[src/rtl/seven_seg_scan_driver.sv]
// seven_seg_scan_driver
//   Time-multiplexed driver for an N-digit common-anode 7-segment display.
//   A shadow register captures new digit words at any time. The visible
//   display word is refreshed from the shadow only when the scan wraps back
//   to digit 0, so a frame never mixes old and new digits. Each digit slot
//   starts with a short dead time with all anodes off, which suppresses
//   ghosting while the segment lines change.
//
// Ports
//   clk         system clock, rising edge
//   reset_n     asynchronous active-low reset, synchronous release
//   digits_in   nibble k = digit k, digit 0 is the rightmost (LSD)
//   load        capture digits_in into the shadow register this cycle
//   hex_mode    1: nibbles 10-15 render as A b C d E F; 0: they render blank
//   blank_lz    1: suppress leading zeros (digit 0 always shown)
//   seg         {A,B,C,D,E,F,G}, active-low
//   an          digit enables, active-low, at most one bit low
//   pending     shadow holds data not yet on the display
//   frame_done  one-cycle pulse in the cycle after the scan wraps to digit 0
//
// load is a fire-and-forget strobe: there is no ready, every load is
// accepted, and the most recent one before a wrap is what gets displayed.
module seven_seg_scan_driver #(
  parameter int NUM_DIGITS = 4,
  parameter int CLK_DIV    = 50000,
  parameter int DEAD_CYC   = 2
) (
  input  logic                    clk,
  input  logic                    reset_n,
  input  logic [4*NUM_DIGITS-1:0] digits_in,
  input  logic                    load,
  input  logic                    hex_mode,
  input  logic                    blank_lz,
  output logic [6:0]              seg,
  output logic [NUM_DIGITS-1:0]   an,
  output logic                    pending,
  output logic                    frame_done
);

  localparam int PW = (CLK_DIV > 1) ? $clog2(CLK_DIV) : 1;
  localparam int IW = $clog2(NUM_DIGITS);
  localparam int DW = 4 * NUM_DIGITS;

  localparam logic [PW-1:0]         PRESC_MAX = PW'(CLK_DIV - 1);
  localparam logic [PW-1:0]         DEAD      = PW'(DEAD_CYC);
  localparam logic [IW-1:0]         IDX_MAX   = IW'(NUM_DIGITS - 1);
  localparam logic [NUM_DIGITS-1:0] AN_ONE    = NUM_DIGITS'(1);
  localparam logic [6:0]            SEG_OFF   = 7'b1111111;

  logic [PW-1:0]         r_presc;
  logic [IW-1:0]         r_idx;
  logic [DW-1:0]         r_shadow;
  logic [DW-1:0]         r_display;
  logic                  r_pending;
  logic                  r_frame_done;
  logic [6:0]            r_seg;
  logic [NUM_DIGITS-1:0] r_an;

  logic                  w_presc_end;
  logic                  w_wrap;
  logic [PW-1:0]         w_presc_nxt;
  logic [IW-1:0]         w_idx_nxt;
  logic [DW-1:0]         w_disp_nxt;
  logic [6:0]            w_seg_nxt;
  logic [NUM_DIGITS-1:0] w_an_nxt;

  function automatic logic [6:0] glyph(input logic [3:0] v, input logic hex);
    logic [6:0] g;
    case (v)
      4'h0:    g = 7'b0000001;
      4'h1:    g = 7'b1001111;
      4'h2:    g = 7'b0010010;
      4'h3:    g = 7'b0000110;
      4'h4:    g = 7'b1001100;
      4'h5:    g = 7'b0100100;
      4'h6:    g = 7'b0100000;
      4'h7:    g = 7'b0001111;
      4'h8:    g = 7'b0000000;
      4'h9:    g = 7'b0000100;
      4'hA:    g = 7'b0001000;
      4'hB:    g = 7'b1100000;
      4'hC:    g = 7'b0110001;
      4'hD:    g = 7'b1000010;
      4'hE:    g = 7'b0110000;
      default: g = 7'b0111000;
    endcase
    if (!hex && v > 4'd9) g = SEG_OFF;
    return g;
  endfunction

  // Scan position after the coming edge.
  always_comb begin
    w_presc_end = (r_presc == PRESC_MAX);
    w_wrap      = w_presc_end && (r_idx == IDX_MAX);
    w_presc_nxt = w_presc_end ? '0 : r_presc + 1'b1;
    w_idx_nxt   = r_idx;
    if (w_presc_end) w_idx_nxt = (r_idx == IDX_MAX) ? '0 : r_idx + 1'b1;
    // The commit uses the shadow as it stood before this edge.
    w_disp_nxt  = (w_wrap && r_pending) ? r_shadow : r_display;
  end

  // Outputs are computed for the post-edge scan position and display word so
  // the registered pins line up with prescaler/scan_idx.
  always_comb begin : b_out
    logic       l_all_zero;
    logic       l_blank;
    logic [3:0] l_nib;
    w_seg_nxt  = SEG_OFF;
    w_an_nxt   = '1;
    l_all_zero = 1'b1;
    l_blank    = 1'b0;
    l_nib      = '0;
    // Walk from the MSD down: a digit is a leading zero while it and every
    // digit above it is zero. Decimal 10-15 count as non-zero here.
    for (int k = NUM_DIGITS - 1; k >= 0; k--) begin
      l_all_zero = l_all_zero & (w_disp_nxt[4*k +: 4] == 4'd0);
      if (IW'(k) == w_idx_nxt) begin
        l_nib   = w_disp_nxt[4*k +: 4];
        l_blank = blank_lz && (k != 0) && l_all_zero;
      end
    end
    if (w_presc_nxt >= DEAD) begin
      w_an_nxt  = ~(AN_ONE << w_idx_nxt);
      w_seg_nxt = l_blank ? SEG_OFF : glyph(l_nib, hex_mode);
    end
  end

  always_ff @(posedge clk or negedge reset_n) begin
    if (!reset_n) begin
      r_presc      <= '0;
      r_idx        <= '0;
      r_shadow     <= '0;
      r_display    <= '0;
      r_pending    <= 1'b0;
      r_frame_done <= 1'b0;
      r_seg        <= SEG_OFF;
      r_an         <= '1;
    end else begin
      r_presc      <= w_presc_nxt;
      r_idx        <= w_idx_nxt;
      r_display    <= w_disp_nxt;
      r_frame_done <= w_wrap;
      r_seg        <= w_seg_nxt;
      r_an         <= w_an_nxt;
      if (load) r_shadow <= digits_in;
      // A load on the wrap edge keeps pending set for the freshly captured word.
      r_pending    <= load | (r_pending & ~w_wrap);
    end
  end

  assign seg        = r_seg;
  assign an         = r_an;
  assign pending    = r_pending;
  assign frame_done = r_frame_done;

endmodule

[config.mk]
export PLATFORM = asap7
export DESIGN_NAME = seven_seg_scan_driver
export DESIGN_NICKNAME = d
export VERILOG_FILES = /design/src/rtl/seven_seg_scan_driver.sv
export SDC_FILE = /design/constraint.sdc
export NUM_CORES = 1
export LEC_CHECK = 0
export BUFFER_PORTS_ARGS = -buffer_cell BUFx2_ASAP7_75t_R
export CORE_MARGIN = 1
export CORE_UTILIZATION = 30
export CORNER = WC
export CTS_BUF_LIST = BUFx16f_ASAP7_75t_R
export CTS_CLUSTER_DIAMETER = 5
export DETAILED_ROUTE_END_ITERATION = 7
export SYNTH_ARGS = -nofsm -noshare
export SYNTH_HDL_FRONTEND = slang
export SYNTH_SLANG_ARGS = --single-unit
[constraint.sdc]
# times in ps, capacitances in fF
create_clock -name clk -period 1640 [get_ports clk]
set_clock_uncertainty 10 [all_clocks]
set_input_delay 82 -clock clk [delete_from_list [all_inputs] [get_ports clk]]
set_output_delay 82 -clock clk [all_outputs]
set_load 5 [all_outputs]
==> results.sh, run 1 <==
export IMPL_status="finished clean"
export IMPL_post_dp_hpwl_um=721
export IMPL_rr_worst_depth=8
export IMPL_crit_path_max_incr_delay_ps=153
export IMPL_root_buffer="BUFx16f"
export IMPL_arrival_ps=847
export IMPL_drive_gt1_share_pct=27.8
export IMPL_synth_xor_area_share_pct=3.06
export IMPL_yosys_cell_types_count=38
export IMPL_use_m3_pct=9.47
export IMPL_hold_buffers=0
export IMPL_die_x_um=15.2
export IMPL_synth_seq_area_share_pct=45.5
export IMPL_fin_hold_ws_ps=30.8
export IMPL_antenna_left=0
export IMPL_m2Wirelength_um=423
export IMPL_critPathTopFamily="simple AND/OR/NAND/NOR gates"
export IMPL_clkSinkCount=63
export IMPL_p_int_mw=0.0557
export IMPL_yosys_area_share_adder_pct=0.250
export IMPL_slew_headroom_pct=27.1
export IMPL_fp_coreArea_um2=171
export IMPL_finalPower_mw=0.0755
export IMPL_clk_latency_ps=67
export IMPL_antenna_cells=0
export IMPL_cp_slowest_cell="AND3x1"
export IMPL_start_kind="register"
export IMPL_routed_wl_um=980
export IMPL_tightest_slew_ps=233
export IMPL_p_sw_mw=0.0191
export IMPL_syn2layout_area_growth_pct=18.1
export IMPL_fin_nets=465
export IMPL_ys_seq_elements=63
export IMPL_regToRegStartpoint="r_presc[11]"
export IMPL_yosysTopAreaCell="DFFASRHQNx1"
export IMPL_max_cap_violations=0
export IMPL_firstDrtPassIters=4
export IMPL_grt_use_total_pct=5.29
export IMPL_postLayoutCoreUtil_pct=36.3
export IMPL_synth_top_area_share_pct=45.5
export IMPL_clockBufferDepth=2
export IMPL_stdcell_area_um2=61.9
export IMPL_worst_hold_path_type="input port to async pin"
export IMPL_cp_required_ps=1659
export IMPL_grt_use_m4_pct=1.49
export IMPL_fmax_mhz=1210
export IMPL_die_area_um2=232
export IMPL_power_frac_comb_pct=5.7
export IMPL_r2r_slack_ps=812
export IMPL_via_count=3505
export IMPL_worst_setup_path_end_kind="register"
export IMPL_cts_setup_buffers=0
export IMPL_grt_pass1_wl_um=1560
export IMPL_netlist_top_cells_area="DFFASRHQNx1 46%, AND2x2 4.5%, AO21x1 4.0%, INVx1 3.5%, NAND2x1 3.5%"
export IMPL_pwr_share_seq_pct=33.2
export IMPL_p_leak_nw=690
export IMPL_synth_common_cells="63 x DFFASRHQNx1, 42 x INVx1, 27 x AND2x2"
export IMPL_num_fill_cells=832
export IMPL_cp_max_fo=23
export IMPL_crit_type="register to register"
export IMPL_m3_length_um=451
export IMPL_final_max_slew_viol_count=0
export IMPL_die_y_um=15.2
export IMPL_grtUsagem2_pct=13.1
export IMPL_cts_tree="built"
export IMPL_crit_chain="AND4x1 > AND5x2 > AND3x1 > AO221x1 > OR3x1 > OA211x2 > OR3x1 > AO221x1"
export IMPL_powerDensity_mw_per_mm2=1220
export IMPL_min_period_over_period_pct=50.5
export IMPL_path_buf_inv=0
export IMPL_synth_comb_area_leader="simple AND/OR/NAND/NOR gates"
export IMPL_place_area_um2=58.6
export IMPL_clkTransAtPathRegs_ps=14
export IMPL_synth_warning_count=1
export IMPL_pwr_share_clk_pct=61.1
export IMPL_async_reset_ff_share_pct=100
export IMPL_grt_max_degree=35
export IMPL_cts_buffers=9
export IMPL_synth_compound_area_share_pct=18.6
export IMPL_io_buffers=33
export IMPL_io_pins=34
export IMPL_drt_wirelength_per_cell_um=1.80
export IMPL_syn_area_um2=52.4
export IMPL_viasPerCell=6.43
export IMPL_finalSetupViolCount=0
export IMPL_synth_most_common_cell="DFFASRHQNx1"
export IMPL_drt_iter0_drc=83
export IMPL_switching_share_pct=25.3
export IMPL_rows=48
export IMPL_r2r_end="seg[2]"
export IMPL_rsz0062_at_grt="no"
export IMPL_wl_m4_um=72
export IMPL_cts_resized_gates=0
export IMPL_synth_flop_cell="DFFASRHQNx1"
export IMPL_yosys_area_share_simple_pct=25.5
export IMPL_overflow=0
export IMPL_grt_busiest_layer="M2"
export IMPL_min_period_ps=828
export IMPL_drc=0
export IMPL_tns_ps=0
export IMPL_gp_congestion=0.546
export IMPL_hold_viol=0
export IMPL_syn_inst=357
export IMPL_avgSynthCellArea_um2=0.147
export IMPL_start_util_pct=30.7
export IMPL_vdd_drop_max_v=0.000471
export IMPL_cts_htree_levels=3
export IMPL_grt_pass1_vias=3120
power by group through the flow:
stage	sequential (mW)	combinational, mW	clock [mW]
6_report	0.0250	0.00432	0.0461
3_5_place_dp	0.0254	0.00433	0
2_1_floorplan	0.0253	0.00283	0
5_1_grt	0.0251	0.00467	0.0478
4_1_cts	0.0251	0.00435	0.0464
3_3_place_gp	0.0254	0.00430	0
metrics by stage:
stage	std cells	setup slack, ps
final	545	812
after global routing	545	783
after CTS	545	815
after detailed placement	529	816
after global placement	529	832
after floorplan	419	996
layer usage:
metal / vias to the layer above / share of wire (%)
M1: 1346 / -
M2: 1982 / 43
M3: 151 / 46
M4: 26 / 7.3
M5: 0 / 3.3
M6: 0 / 0
M7: - / 0
state kept, by name (all words and copies together) (netlist names):
signal      count
r_display      16
frame_done      1
an              4
r_shadow       16
r_presc        16
pending         1
r_idx           2
seg             7
logic make-up after synthesis:
kind of cell / after synthesis
other: 1
AND/OR/NAND/NOR: 138
buffers and inverters: 62
adder cells (fa/ha/maj): 1
AO/OA/AOI/OAI: 82
flip-flops: 63
XOR/XNOR: 10
worst max path at each step:
| stage | from | endpoint | slack (ps) | cells past startpoint |
|---|---|---|---|---|
| final | r_presc[11] | seg[2] | 812 | 8 |
| after global routing | r_presc[11] | seg[6] | 783 | 8 |
| after CTS | r_presc[11] | seg[2] | 815 | 8 |
| after detailed placement | r_presc[11] | seg[6] | 816 | 8 |
| after global placement | r_presc[11] | seg[6] | 832 | 8 |
| after floorplan | r_presc[0] | seg[3] | 996 | 10 |
layout by cell type, fill, tap and decap left out, types with 4 or more instances in the layout:
master       Yosys  layout
NOR2x1          19      19
OA211x2          4       4
OR4x1            9       9
OR3x1           14      14
XNOR2x2          7       7
BUFx2            9      33
AND2x2          27      27
AND3x1          13      13
BUFx16f          0       9
TIEHIx1          1      63
DFFASRHQNx1     63      63
NAND2x1         21      21
OAI21x1         10      10
OR2x2            9       9
AND4x1          13      13
INVx1           42      43
INVx2            0       5
AOI21x1          7       7
NAND3x1          5       5
AO21x1          24      24
AO221x1          6       6
OA21x2          14      14
area by class of cell:
class                   instances  area (um2)  area share [%]
clock buffers                   9        2.89            4.66
clock inverters                 7       0.408           0.659
inverters                      42        1.84            2.97
multi-input cells             231        24.9            40.1
flip-flops and latches         63        23.9            38.6
well taps                      96        2.80            4.52
tie cells                      63        2.76            4.45
repair buffers                 34        2.49            4.03
No activity file was read; power rests on OpenSTA's default activity.
==> run 2: changes to the inputs <==
==> constraint.sdc (replaced) <==
# times in ps, capacitances in fF
create_clock -name clk -period 720 [get_ports clk]
set_clock_uncertainty 10 [all_clocks]
set_input_delay 36 -clock clk [delete_from_list [all_inputs] [get_ports clk]]
set_output_delay 36 -clock clk [all_outputs]
set_load 5 [all_outputs]
==> results.sh, run 2 (same netlist as run 1, synthesis figures left out) <==
export IMPL_cts_tree="built"
export IMPL_fmax_mhz=1440
export IMPL_hold_viol=0
export IMPL_clkSinkCount=63
export IMPL_crit_path_max_incr_delay_ps=116
export IMPL_die_x_um=15.2
export IMPL_start_util_pct=30.7
export IMPL_cts_setup_buffers=0
export IMPL_crit_type="register to register"
export IMPL_overflow=0
export IMPL_rsz0062_at_grt="no"
export IMPL_max_cap_violations=0
export IMPL_routed_wl_um=1000
export IMPL_grt_pass1_vias=3300
export IMPL_drt_iter0_drc=72
export IMPL_via_count=3661
export IMPL_multiInputGateArea_um2=24.9
export IMPL_cp_slowest_cell="DFFASRHQNx1"
export IMPL_grt_pass1_wl_um=1600
export IMPL_tightest_slew_ps=211
export IMPL_powerDensity_mw_per_mm2=2680
export IMPL_worst_hold_path_type="input port to async pin"
export IMPL_regToRegStartpoint="r_presc[1]"
export IMPL_clockBufferDepth=2
export IMPL_p_leak_nw=733
export IMPL_cts_htree_levels=3
export IMPL_drt_wirelength_per_cell_um=1.74
export IMPL_cp_max_fo=12
export IMPL_die_area_um2=232
export IMPL_num_fill_cells=839
export IMPL_finalSetupViolCount=0
export IMPL_syn2layout_area_growth_pct=22.2
export IMPL_root_buffer="BUFx16f"
export IMPL_rows=48
export IMPL_fp_coreArea_um2=171
export IMPL_arrival_ps=739
export IMPL_tns_ps=0
export IMPL_crit_chain="NOR3x1 > AND5x2 > BUFx3 > AND4x1 > AOI21x1 > OA222x2 > OA211x2 > OR3x1 > OR4x1"
export IMPL_cts_resized_gates=0
export IMPL_antenna_left=0
export IMPL_status="finished clean"
export IMPL_io_buffers=33
export IMPL_start_kind="register"
export IMPL_clk_latency_ps=66
export IMPL_fin_nets=495
export IMPL_critPathTopFamily="simple AND/OR/NAND/NOR gates"
export IMPL_slew_headroom_pct=34.1
export IMPL_biggestRegsByFlops="r_display x16, r_presc x16, r_shadow x16"
export IMPL_clkTransAtPathRegs_ps=14
export IMPL_final_cell_mix="63 x DFFASRHQNx1, 63 x TIEHIx1, 62 x BUFx2"
export IMPL_antenna_cells=0
export IMPL_regArea_um2=23.9
export IMPL_post_dp_hpwl_um=762
export IMPL_die_y_um=15.2
export IMPL_final_max_slew_viol_count=0
export IMPL_worst_setup_path_end_kind="register"
export IMPL_firstDrtPassIters=2
export IMPL_cts_buffers=9
export IMPL_path_buf_inv=1
export IMPL_vdd_drop_max_v=0.000950
export IMPL_min_period_over_period_pct=96.6
export IMPL_gp_congestion=0.569
export IMPL_cp_required_ps=764
export IMPL_grt_use_total_pct=5.51
export IMPL_min_period_ps=695
export IMPL_viasPerCell=6.38
export IMPL_io_pins=34
export IMPL_grt_max_degree=44
export IMPL_drc=0
export IMPL_drive_gt1_share_pct=32.2
export IMPL_fin_hold_ws_ps=0.693
export IMPL_startpoint="r_presc[1]"
export IMPL_hold_buffers=14
-- run 2: final timing paths --
path,cells past startpoint,to,slack [ps]
worst min register to register,1,r_display[4],76
worst max-delay path,9,seg[3],25
worst max register to register,9,seg[3],25
max in group asynchronous,2,r_shadow[10],524
worst min-delay path,1,r_presc[13],0.7
min in group clk,3,r_shadow[12],17
-- run 2: layout make-up --
class	instances	share of cell area, %
Inverter	42	2.87
Tie cell	63	4.30
Clock inverter	6	0.591
Multi-Input combinational cell	231	38.8
Tap cell	96	4.37
Timing Repair Buffer	64	7.32
Clock buffer	9	4.50
Sequential cell	63	37.3
-- run 2: worst register-to-register path, stage by stage, from the launching register on --
cell and delay (ps):
DFFASRHQNx1 116, NOR3x1 47, AND5x2 98, BUFx3 67, AND4x1 60, AOI21x1 26, OA222x2 71, OA211x2 61
OR3x1 67, OR4x1 62
-- run 2: metrics by stage --
stage	total power [mW]	std cells	setup slack [ps]	util [%]	instance area, um2
4_1_cts	0.173	574	30.7	37.5	64.1
6_report	0.172	574	24.7	37.5	64.1
5_1_grt	0.177	574	8.56	37.5	64.1
3_5_place_dp	0.0669	545	32.4	35.0	59.8
3_3_place_gp	0.0669	545	48.4	35.0	59.8
2_1_floorplan	0.0632	419	75.7	-	55.2
-- run 2: routing by layer --
layer | wire (um) | track usage (%)
M2 | 417 | 12.6
M3 | 480 | 10.3
M4 | 75 | 2.39
M5 | 26 | 1.70
M6 | 0 | 0
M7 | 0 | 0
-- run 2: power by group --
group	internal (mW)	switching, mW	total (mW)
Sequential	0.0550	0.00172	0.0568
Combinational	0.00391	0.00575	0.0102
Clock	0.0687	0.0361	0.105
Total	0.128	0.0436	0.172
==> run 3: changes to the inputs <==
--- a/config.mk
+++ b/config.mk
@@ -9,9 +9,9 @@
 export CORE_MARGIN = 1
 export CORE_UTILIZATION = 30
 export CORNER = WC
-export CTS_BUF_LIST = BUFx16f_ASAP7_75t_R
 export CTS_CLUSTER_DIAMETER = 5
 export DETAILED_ROUTE_END_ITERATION = 7
+export SETUP_SLACK_MARGIN = 30.0
 export SYNTH_ARGS = -nofsm -noshare
 export SYNTH_HDL_FRONTEND = slang
 export SYNTH_SLANG_ARGS = --single-unit
==> results.sh, run 3 (same netlist as run 1, synthesis figures left out) <==
export IMPL_r2r_slack_ps=44
export IMPL_startpoint="r_presc[0]"
export IMPL_min_period_ps=676
export IMPL_cts_htree_levels=3
export IMPL_biggestRegsByFlops="r_display x16, r_presc x16, r_shadow x16"
export IMPL_powerDensity_mw_per_mm2=1980
export IMPL_crit_type="register to register"
export IMPL_cp_max_fo=7
export IMPL_fmax_mhz=1480
export IMPL_num_fill_cells=856
export IMPL_worst_setup_path_end_kind="register"
export IMPL_io_pins=34
export IMPL_status="finished clean"
export IMPL_drive_gt1_share_pct=35.9
export IMPL_layout_commonest_cell="BUFx2"
export IMPL_gp_congestion=0.569
export IMPL_fp_coreArea_um2=171
export IMPL_grt_max_degree=32
export IMPL_clkSinkCount=63
export IMPL_clockBufferDepth=2
export IMPL_worst_hold_path_type="input port to async pin"
export IMPL_place_area_um2=59.8
export IMPL_tns_ps=0
export IMPL_slew_headroom_pct=30.8
export IMPL_io_buffers=33
export IMPL_via_count=3801
export IMPL_p_leak_nw=726
export IMPL_drc=0
export IMPL_tightest_slew_ps=222
export IMPL_fin_nets=521
export IMPL_start_kind="register"
export IMPL_layout_setup_ws_ps=44.5
export IMPL_rr_worst_depth=9
export IMPL_fin_hold_ws_ps=6.19
export IMPL_drt_wirelength_per_cell_um=1.72
export IMPL_viasPerCell=6.34
export IMPL_grt_use_total_pct=5.65
export IMPL_post_dp_hpwl_um=762
export IMPL_syn2layout_area_growth_pct=22.9
export IMPL_rsz0062_at_grt="no"
export IMPL_finalSetupViolCount=0
export IMPL_vdd_drop_max_v=0.000746
export IMPL_antenna_cells=0
export IMPL_die_x_um=15.2
export IMPL_grt_pass1_vias=3395
export IMPL_regArea_um2=23.9
export IMPL_rows=48
export IMPL_min_period_over_period_pct=93.8
export IMPL_final_cell_mix="88 x BUFx2, 63 x DFFASRHQNx1, 63 x TIEHIx1"
export IMPL_firstDrtPassIters=4
export IMPL_root_buffer="BUFx4"
export IMPL_die_area_um2=232
export IMPL_final_max_slew_viol_count=0
export IMPL_cts_tree="built"
export IMPL_grt_pass1_wl_um=1640
export IMPL_r2r_end="seg[2]"
export IMPL_max_cap_violations=0
export IMPL_drt_iter0_drc=87
export IMPL_cts_buffers=9
export IMPL_start_util_pct=30.7
export IMPL_regToRegStartpoint="r_presc[0]"
export IMPL_clk_latency_ps=93
export IMPL_dpl_worst_slack_ps=32.4
export IMPL_antenna_left=0
export IMPL_critPathCapture="seg[2]"
export IMPL_die_y_um=15.2
export IMPL_multiInputGateArea_um2=24.9
export IMPL_cp_required_ps=773
export IMPL_finalPower_mw=0.128
export IMPL_overflow=0
export IMPL_stdcell_area_um2=64.5
export IMPL_arrival_ps=729
export IMPL_routed_wl_um=1030
export IMPL_hold_viol=0
export IMPL_clkTransAtPathRegs_ps=33
## run 3: metrics by stage
stage,util [%],std cells
CTS,37.5,594
finish,37.8,600
floorplan,-,419
global placement,35.0,545
detailed placement,35.0,545
global route,37.8,600
## run 3: cell type report
class	count	area share, %
Tie cell	63	4.27
Clock inverter	2	0.249
Tap cell	96	4.34
Timing Repair Buffer	90	10.3
Sequential cell	63	37.0
Clock buffer	13	2.40
Multi-Input combinational cell	231	38.6
Inverter	42	2.85
## run 3: how the worst min path moves through the flow
stage                        startpoint            to  cells past startpoint
after floorplan                 reset_n         an[0]                      0
after global placement    digits_in[12]  r_shadow[12]                      2
after detailed placement  digits_in[12]  r_shadow[12]                      2
after CTS                       reset_n        seg[0]                      4
after global routing       digits_in[1]   r_shadow[1]                      4
final                           reset_n        seg[0]                      4
## run 3: metal layers
metal / global-route usage, % / vias up / routed length [um]
M4: 2.54 / 23 / 86
M5: 1.55 / 0 / 23
M7: 0 / - / 0
M6: 0 / 0 / 0
M1: - / 1457 / -
M3: 10.7 / 174 / 500
M2: 12.9 / 2147 / 423
## run 3: where the power goes
part           internal (mW)  switching (mW)
combinational        0.00497         0.00615
sequential            0.0544         0.00171
clock                 0.0313          0.0284
total                 0.0907          0.0363
## run 3: repair_timing
item	4_1_cts	5_1_grt
setup buffers	0	6
hold buffers	34	0
hold endpoints to repair	58	0
gates resized for setup	0	2
setup endpoints to repair	0	7
## run 3: worst max-delay path, cell delays in order (launching register included)
cell and delay [ps]:
DFFASRHQNx1 102, BUFx2 50, OR4x1 78, OR4x1 88
OR4x1 88, OR2x2 53, OAI22x1 22, OA211x2 55
OR3x1 54, AO221x1 45
